$ cat src/rtl/sad_disparity_scheduler.sv
// sad_disparity_scheduler
// Purpose : sequences one stereo disparity search. It loads a left mask, then one
//           right mask per candidate disparity. Each left/right pair goes to the
//           combinational SAD datapath, and the lowest-cost disparity is tracked.
// Latency : with in_valid held high, result_valid rises 1+N+MAX_DISPARITY*(N+1)
//           cycles after start is sampled (N = MASK_SIZE*MASK_SIZE).
// Backpressure: gaps in in_valid only stall the beat counter. in_ready is high
//           only while a mask is loading. The result is held until result_ready.
//
// Ports:
//   S_AXI_ACLK / S_AXI_ARESET   clock and synchronous active-high reset
//   start, busy                 search launch (sampled in IDLE) and activity flag
//   in_data/in_valid/in_ready   pixel beat stream, cell 0 first
//   sad_left, sad_right         registered masks driving the SAD datapath
//   sad_in, sad_strobe          SAD returned by the datapath, EVAL-cycle marker
//   best_disp, best_sad         winning disparity and its SAD
//   result_valid/result_ready   result handshake

module sad_disparity_scheduler #(
  parameter int MASK_SIZE     = 3,
  parameter int PIXEL_WIDTH   = 8,
  parameter int SUM_WIDTH     = 12,
  parameter int MAX_DISPARITY = 16,
  parameter int DISP_WIDTH    = 4
) (
  input  logic                                     S_AXI_ACLK,
  input  logic                                     S_AXI_ARESET,
  input  logic                                     start,
  output logic                                     busy,
  input  logic [PIXEL_WIDTH-1:0]                   in_data,
  input  logic                                     in_valid,
  output logic                                     in_ready,
  output logic [MASK_SIZE*MASK_SIZE*PIXEL_WIDTH-1:0] sad_left,
  output logic [MASK_SIZE*MASK_SIZE*PIXEL_WIDTH-1:0] sad_right,
  input  logic [SUM_WIDTH-1:0]                     sad_in,
  output logic                                     sad_strobe,
  output logic [DISP_WIDTH-1:0]                    best_disp,
  output logic [SUM_WIDTH-1:0]                     best_sad,
  output logic                                     result_valid,
  input  logic                                     result_ready
);

  localparam int N     = MASK_SIZE * MASK_SIZE;
  localparam int CNT_W = (N > 1) ? $clog2(N) : 1;

  localparam logic [CNT_W-1:0]      LAST_CELL = CNT_W'(N - 1);
  localparam logic [DISP_WIDTH-1:0] LAST_DISP = DISP_WIDTH'(MAX_DISPARITY - 1);

  typedef enum logic [2:0] {
    IDLE   = 3'd0,
    LOAD_L = 3'd1,
    LOAD_R = 3'd2,
    EVAL   = 3'd3,
    DONE   = 3'd4
  } state_t;

  state_t                state;
  logic [CNT_W-1:0]      cnt;   // cell index of the next accepted beat
  logic [DISP_WIDTH-1:0] disp;  // disparity currently being loaded / evaluated
  logic                  beat;

  // in_ready is a registered copy of "state is LOAD_L or LOAD_R", so a beat
  // can only be taken while a mask is loading.
  assign beat = in_valid & in_ready;

  // The state and every output register live in one block. Each output is set
  // on the transition into the state that owns it, so all outputs come
  // straight from flops and match the state they describe.
  always_ff @(posedge S_AXI_ACLK) begin
    if (S_AXI_ARESET) begin
      state        <= IDLE;
      cnt          <= '0;
      disp         <= '0;
      busy         <= 1'b0;
      in_ready     <= 1'b0;
      sad_strobe   <= 1'b0;
      result_valid <= 1'b0;
      sad_left     <= '0;
      sad_right    <= '0;
      best_disp    <= '0;
      best_sad     <= '0;
    end else begin
      case (state)
        IDLE: begin
          if (start) begin
            state    <= LOAD_L;
            busy     <= 1'b1;
            in_ready <= 1'b1;
            cnt      <= '0;
            disp     <= '0;
          end
        end

        LOAD_L: begin
          if (beat) begin
            sad_left[int'(cnt)*PIXEL_WIDTH +: PIXEL_WIDTH] <= in_data;
            if (cnt == LAST_CELL) begin
              cnt   <= '0;
              state <= LOAD_R;
            end else begin
              cnt <= cnt + 1'b1;
            end
          end
        end

        LOAD_R: begin
          // The right mask is overwritten cell by cell. Cells not yet reloaded
          // still hold the previous disparity's pixels. This is harmless
          // because the SAD is only sampled in EVAL, after all N cells are in.
          if (beat) begin
            sad_right[int'(cnt)*PIXEL_WIDTH +: PIXEL_WIDTH] <= in_data;
            if (cnt == LAST_CELL) begin
              cnt        <= '0;
              state      <= EVAL;
              in_ready   <= 1'b0;
              sad_strobe <= 1'b1;
            end else begin
              cnt <= cnt + 1'b1;
            end
          end
        end

        EVAL: begin
          // Both masks have been stable since the last beat, so sad_in settles
          // within this cycle. The strict '<' keeps the lower disparity on
          // ties. The first disparity always seeds the running best.
          if ((disp == '0) || (sad_in < best_sad)) begin
            best_sad  <= sad_in;
            best_disp <= disp;
          end
          sad_strobe <= 1'b0;
          if (disp == LAST_DISP) begin
            state        <= DONE;
            result_valid <= 1'b1;
          end else begin
            disp     <= disp + 1'b1;
            state    <= LOAD_R;
            in_ready <= 1'b1;
          end
        end

        DONE: begin
          // result_valid was raised on entry, so it is high for at least one
          // full cycle before a handshake can complete.
          if (result_ready) begin
            state        <= IDLE;
            result_valid <= 1'b0;
            busy         <= 1'b0;
          end
        end

        default: begin
          state        <= IDLE;
          busy         <= 1'b0;
          in_ready     <= 1'b0;
          sad_strobe   <= 1'b0;
          result_valid <= 1'b0;
        end
      endcase
    end
  end

endmodule

$ cat config.mk
export PLATFORM = asap7
export DESIGN_NAME = sad_disparity_scheduler
export DESIGN_NICKNAME = d
export VERILOG_FILES = /design/src/rtl/sad_disparity_scheduler.sv
export SDC_FILE = /design/constraint.sdc
export NUM_CORES = 1
export LEC_CHECK = 0
export BUFFER_PORTS_ARGS = -buffer_cell BUFx2_ASAP7_75t_R
export CORE_UTILIZATION = 54
export CORNER = BC
export DETAILED_ROUTE_END_ITERATION = 7
export PLACE_DENSITY_LB_ADDON = 0.15
export SYNTH_ARGS = -nofsm -noshare
export SYNTH_HDL_FRONTEND = slang
export SYNTH_SLANG_ARGS = --single-unit
$ cat constraint.sdc
# times in ps, capacitances in fF
create_clock -name S_AXI_ACLK -period 440 [get_ports S_AXI_ACLK]
set_input_delay 44 -clock S_AXI_ACLK [delete_from_list [all_inputs] [get_ports S_AXI_ACLK]]
set_output_delay 44 -clock S_AXI_ACLK [all_outputs]
set_load 1 [all_outputs]
==> results of run 1 <==
critical path, cell delays in order (launching register included):
cell and delay, ps:
DFFHQNx1_ASAP7_75t_R 69, INVx1_ASAP7_75t_R 32, AND5x1_ASAP7_75t_R 88, NAND2x1_ASAP7_75t_R 39, AO21x1_ASAP7_75t_R 23, AND2x2_ASAP7_75t_R 14
sequential cells by signal (all words and copies together), names as in the netlist:
register,flops
busy,1
disp,4
sad_strobe,1
sad_left,72
best_disp,4
state,3
cnt,4
best_sad,12
sad_right,72
in_ready,1
result_valid,1
metrics by stage:
step / hold WS, ps / area, um^2
6_report: 4.27 / 140
3_3_place_gp: 45.3 / 134
2_1_floorplan: 44.2 / 124
5_1_grt: 2.35 / 140
3_5_place_dp: 45.4 / 134
4_1_cts: 2.50 / 140
report_power, final:
part | internal [mW] | total, mW | switching, mW
clock network | 0.261 | 0.537 | 0.276
registers | 0.654 | 0.708 | 0.0543
logic | 0.145 | 0.285 | 0.140
routing by layer:
layer / track usage, % / wire length, um / vias to the layer above
M4: 2.65 / 223 / 119
M5: 2.78 / 81 / 4
M3: 20.1 / 1220 / 545
M2: 25.8 / 1080 / 4808
M7: 0 / 0 / -
M6: 0 / 0 / 2
M1: - / - / 3525
layout make-up:
cell class	count	area, um^2
Clock buffer	18	3.60
Timing Repair Buffer	190	13.9
Inverter	177	7.77
Tap cell	110	3.21
Multi-Input combinational cell	559	57.7
Sequential cell	175	51.0
Clock inverter	14	2.93
Fill cell	1252	83.6
kinds of logic after synthesis:
family | count (synthesis)
AND/OR/NAND/NOR | 307
buffers and inverters | 262
AO/OA/AOI/OAI | 236
flip-flops | 175
XOR/XNOR | 15
adder cells (fa/ha/maj) | 1
final timing paths:
path | startpoint | to | slack, ps | cells past startpoint
max | state[0] | sad_left[44] | 161 | 5
min | start | disp[3] | 4 | 2
max reg2reg | state[0] | sad_left[44] | 161 | 5
min reg2reg | sad_left[10] | sad_left[10] | 46 | 2
placed cells by master (no fill, tap or decap), drive strengths merged, types with 27 or more instances in the layout:
| master | n |
|---|---|
| BUF | 208 |
| INV | 185 |
| DFFHQN | 175 |
| NAND2 | 119 |
| OA211 | 118 |
| AND2 | 48 |
| NOR2 | 44 |
| AO21 | 42 |
| OA21 | 38 |
| AND3 | 27 |
==> impl_summary.txt, run 1 <==
----------------------------------------------------
[STA]
  Transition time of the tightest slew-check pin ... around 210 ps
  Minimum clock period after layout ... 279 ps
  Unrepaired setup endpoints after global routing ... false
  Final setup violation count ... 0
  Final Cycle Share ... between 60% and 70%
  Relative max-transition margin ... 32.9%
  Aggregate negative setup slack ... 0 ps
  Worst Slack Setup Final ... between 150 and 200 ps
  Hold violation count in the final report ... 0
  Post-Route Skew ... 4.79 ps
  Max Clk Rate ... roughly 3600 MHz
  Number of slew-limit violations in the final report ... 0

[Synthesis]
  Top cell types by occurrence after synthesis ... 176 x INVx1_ASAP7_75t_R, 175 x DFFHQNx1_ASAP7_75t_R, 118 x NAND2x1_ASAP7_75t_R, 118 x OA211x2_ASAP7_75t_R, 56 x BUFx2_ASAP7_75t_R
  Largest family of logic cells by synthesized area ... simple AND/OR/NAND/NOR gates
  Most frequently used flop master after synthesis ... DFFHQNx1_ASAP7_75t_R
  Post-synthesis cell type count ... 42
  Syn Area/Cell ... ~0.12 um^2
  Area share of the leading cell type in the synthesized netlist ... between 40% and 50%
  Share of synthesized area occupied by flip-flops and latches ... between 40% and 50%
  Compound-cell area share of the yosys netlist ... ~22%
  Largest area contributor in the netlist ... DFFHQNx1_ASAP7_75t_R
  Xor and xnor area share after synthesis ... under 10%
  Async S/R FF share, synth ... 0%
  Adder-cell share of the synthesized area ... 0.106%
  Synthesized flop and latch total ... about 180
  Top cells by area, synth ... DFFHQNx1_ASAP7_75t_R 41%, OA211x2_ASAP7_75t_R 11%, NAND2x1_ASAP7_75t_R 8.3%
  Number of instances in the synthesized netlist ... approximately 1,000
  Area fraction in and, or, nand and nor cells after synthesis ... between 20% and 30%
  Post-Syn Nets ... approximately 1,000
  Area of the mapped netlist ... approximately 120 um^2
  Cell with the most instances after synthesis ... INVx1_ASAP7_75t_R
  Yosys warning total ... 1

[Routing]
  Detail-routed net length per standard cell ... about 2.1 um
  DRC violations left ... 0
  Via count normalized by instance count ... a little over 7
  Vias ... around 9,000
  Initial detailed-routing violation count ... about 220
  1st-pass router iterations ... 4
  Total detailed-routing wirelength ... 2600 um
  Number of nets with antenna violations after routing ... 0

[Placement]
  Number of placed instances with taps included ... 1,211
  Post-Place Worst Slack ... roughly 170 ps
  Number of I/O port buffers ... between 150 and 200
  Gp weighted congestion ... around 0.54
  DP HPWL ... between 1500 and 2000 um

[Power and ir drop]
  PnR Total Power ... 1.53 mW
  Pwr dens ... between 10,000 and 15,000 nW/um^2
  P_leak ... about 92 nW
  Peak supply drop ... about 3400 uV

[Clocking]
  Clock edge transition at the registers on the reported setup and hold paths ... between 10 and 15 ps
  Clock buffer count from CTS ... 17
  Setup Buffers After CTS ... 0
  Root buffer cell ... BUFx4_ASAP7_75t_R
  Total of hold buffers inserted after clock tree synthesis ... 0
  Post-CTS resize count ... 0
  CTS tree ... done
  Clock Latency Late Sink ... between 60 and 70 ps
  Clock sink total ... ~180
  Maximum clock insertion buffer count ... 2
  Number of levels the H-tree was split into ... 4

[Cells and area]
  Proportion of layout cells with a drive suffix above 1 ... about 40%
  End-of-flow core utilization ... 62.6%
  Synth-to-layout area growth ... 13.3%
  Antenna diode instance count ... 0
  Net count, final ... about 1,100
  Final std cells w/o fill ... roughly 1,200

[Worst setup path]
  Worst Setup Start Kind ... register
  Critical Path End Type ... register
  Largest fanout on the critical path ... 27
  Data arrival time of the critical path ... 338 ps
  Data required time of the critical path ... ~500 ps
  Worst setup path category ... reg2reg

[Global route]
  Pin count of the biggest net entering global routing ... 83
  Global-route wire length before repair ... between 4000 and 5000 um
  Number of global-route vias before repair ... between 7,000 and 8,000
  Residual overflow from global routing ... 0
  Global-route total usage across every layer ... between 10% and 20%

[Run status]
  Status ... finished, final reports clean

[Flow run]
  Number of maximum-capacitance constraint violations ... 0

[Hold path]
  Path category of the worst min-delay check ... in2reg

[Floorplanning]
  Ports ... 189
  Die extent in y ... between 15 and 20 um
  Total Die Area ... between 200 and 300 um^2
  Starting Density ... a little under three fifths
  Die W ... approximately 17 um
  Standard-cell rows ... 55
  Core Box Area ... between 200 and 250 um^2

----------------------------------------------------
No activity file was read; power rests on OpenSTA's default activity.
==> run 2, diff against run 1 <==
Clock period 440 ps to 260 ps, I/O delays scaled along.
==> impl_summary.txt, run 2 (synthesized netlist as in run 1, its figures left out) <==
----------------------------------------------------
[STA]
  Number of slew-limit violations in the final report ... 0 (unchanged)
  Post-Route Skew ... 4.62 ps (was 4.79 ps)
  Worst hold slack after final layout ... 3.98 ps (was 4.27 ps)
  Aggregate negative setup slack ... 0 ps (unchanged)
  Max Clk Rate ... 4480 MHz (was 3580 MHz)
  Minimum clock period after layout ... 223 ps (was 279 ps)
  Final setup violation count ... 0 (unchanged)
  Transition time of the tightest slew-check pin ... 124 ps (was 215 ps)
  Final Cycle Share ... 85.8% (was 63.4%)
  Relative max-transition margin ... 61.2% (was 32.9%)
  Hold violation count in the final report ... 0 (unchanged)
  Unrepaired setup endpoints after global routing ... false (unchanged)

[Global route]
  M3 track demand over resource in global routing ... 20.4% (was 20.1%)
  Residual overflow from global routing ... 0 (unchanged)
  Global-route total usage across every layer ... 10.7% (was 10.5%)
  Global-route wire length before repair ... 4140 um (was 4080 um)
  Busiest metal layer after global routing ... M2 (unchanged)
  Number of global-route vias before repair ... 8,077 (was 7,953)
  Pin count of the biggest net entering global routing ... 46 (was 83)
  GR Util M4 ... 3.17% (was 2.65%)
  GRT M2 Usage ... 26.5% (was 25.8%)

[Floorplanning]
  Starting Density ... 55.3% (unchanged)
  Total Die Area ... 294 um^2 (unchanged)
  Ports ... 189 (unchanged)
  Standard-cell rows ... 55 (unchanged)
  Core Box Area ... 224 um^2 (unchanged)
  Die W ... 17.1 um (unchanged)
  Die extent in y ... 17.1 um (unchanged)

[Cells and area]
  Leading cell type in the layout, fill and taps excluded ... BUFx2_ASAP7_75t_R (unchanged)
  Antenna diode instance count ... 0 (unchanged)
  FF+latch area ... 51.0 um^2 (unchanged)
  Synth-to-layout area growth ... 15.2% (was 13.3%)
  Commonest non-fill, non-tap cells in the layout ... 194 x BUFx2_ASAP7_75t_R, 175 x INVx1_ASAP7_75t_R, 175 x DFFHQNx1_ASAP7_75t_R, 118 x NAND2x1_ASAP7_75t_R, 118 x OA211x2_ASAP7_75t_R (was 188 x BUFx2_ASAP7_75t_R, 175 x INVx1_ASAP7_75t_R, 175 x DFFHQNx1_ASAP7_75t_R, 118 x NAND2x1_ASAP7_75t_R, 118 x OA211x2_ASAP7_75t_R)
  Leading registers by flop count ... sad_left (72), sad_right (72), best_sad (12) (unchanged)
  Number of fill cells in the layout ... 1,259 (was 1,252)
  End-of-flow core utilization ... 63.7% (was 62.6%)
  Net count, final ... 1,177 (was 1,145)
  Multi-input gate area ... 57.7 um^2 (unchanged)
  Final instance area ... 143 um^2 (was 140 um^2)
  Proportion of layout cells with a drive suffix above 1 ... 42.0% (was 40.4%)

[Power and ir drop]
  PnR Total Power ... 2.63 mW (was 1.53 mW)
  Pwr dens ... 18,500 nW/um^2 (was 10,900 nW/um^2)
  Peak supply drop ... 6010 uV (was 3350 uV)
  P_leak ... 95.9 nW (was 91.9 nW)

[Worst setup path]
  Data arrival time of the critical path ... 277 ps (was 338 ps)
  Cell with the largest stage delay on the worst path ... OR4x1_ASAP7_75t_R (was AND5x1_ASAP7_75t_R)
  Most frequent cell on the critical path ... NAND2x1_ASAP7_75t_R
  Stage delay of the slowest cell on the critical path ... 65 ps (was 88 ps)
  Largest fanout on the critical path ... 16 (was 27)
  Crit-path leading delay family ... simple AND/OR/NAND/NOR gates (unchanged)
  Data required time of the critical path ... 314 ps (was 499 ps)
  Worst Setup Start Kind ... register (unchanged)
  Buffers & Inverters on Critical Path ... 1 (unchanged)
  Cells along the critical path ... INVx1 > NAND2x1 > OR4x1 > NAND2x1 > OA211x2 (was INVx1 > AND5x1 > NAND2x1 > AO21x1 > AND2x2)
  Critical Path End Type ... register (unchanged)
  Worst setup path category ... reg2reg (unchanged)

[Clocking]
  Clock edge transition at the registers on the reported setup and hold paths ... 15 ps (was 14 ps)
  Maximum clock insertion buffer count ... 2 (unchanged)
  CTS tree ... done (unchanged)
  Setup Buffers After CTS ... 0 (unchanged)
  Clock sink total ... 175 (unchanged)
  Root buffer cell ... BUFx4_ASAP7_75t_R (unchanged)
  Clock buffer count from CTS ... 17 (unchanged)
  Clock Latency Late Sink ... 64 ps (about the same)
  Number of levels the H-tree was split into ... 4 (unchanged)

[Routing]
  1st-pass router iterations ... 4 (unchanged)
  Total detailed-routing wirelength ... 2640 um (was 2600 um)
  Detail-routed net length per standard cell ... 2.07 um (was 2.09 um)
  Initial detailed-routing violation count ... 230 (was 217)
  DRC violations left ... 0 (unchanged)
  Vias ... 9,134 (was 9,003)
  Via count normalized by instance count ... 7.17 (was 7.24)
  Number of nets with antenna violations after routing ... 0 (unchanged)

[Placement]
  Gp weighted congestion ... 0.563 (was 0.543)
  DP HPWL ... 1810 um (was 1740 um)
  Number of I/O port buffers ... 188 (unchanged)
  Post-Place Cell Area ... 136 um^2 (was 134 um^2)

[Run status]
  Status ... finished, final reports clean (unchanged)

[Hold path]
  Path category of the worst min-delay check ... in2reg (unchanged)

[Flow run]
  Number of maximum-capacitance constraint violations ... 0 (unchanged)

----------------------------------------------------
==> run 2: area by class of cell <==
class / instances / area share [%]
multi-input combinational: 559 / 40.5
sequential: 175 / 35.8
timing repair buffer: 222 / 11.8
inverter: 177 / 5.45
clock buffer: 20 / 3.03
tap: 110 / 2.25
clock inverter: 11 / 1.23
==> run 2: stage by stage <==
step | cells | worst slack (ps)
global route | 1274 | 30.2
finish | 1274 | 37.0
CTS | 1274 | 36.3
global placement | 1238 | 40.2
floorplan | 996 | 49.4
detailed placement | 1238 | 36.9
==> run 2: path summary, 6_finish.rpt <==
kind | from | to | slack, ps | depth (start not counted)
setup / recovery | cnt[1] | sad_left[51] | 37 | 5
hold / removal | in_data[7] | sad_left[55] | 4 | 2
setup reg to reg | cnt[1] | sad_left[51] | 37 | 5
hold reg to reg | sad_left[11] | sad_left[11] | 46 | 2
==> run 2: report_power, final <==
part	leakage [nW]	total (mW)	internal, mW	switching (mW)
clock	5.05	0.935	0.503	0.432
sequential	28.8	1.18	1.11	0.0684
combinational	62.0	0.522	0.258	0.263
==> run 2: worst reg2reg max path, delay by kind of cell, from the launching register on <==
kind / cells / stage delay (ps)
AND/OR/NAND/NOR: 3 / 104
flip-flops: 1 / 61
buffers and inverters: 1 / 28
AO/OA/AOI/OAI: 1 / 22
==> run 2: repair_timing <==
| action | in CTS | in global routing |
|---|---|---|
| hold endpoints to repair | 7 | 0 |
| hold buffers | 5 | 0 |
| gates resized for setup | 0 | 0 |
==> run 2: layer usage <==
| metal | part of all wire [%] | wire (um) |
|---|---|---|
| M7 | 0 | 0 |
| M6 | 0 | 0 |
| M5 | 2.7 | 71 |
| M4 | 9.4 | 249 |
| M3 | 47 | 1250 |
| M2 | 41 | 1070 |
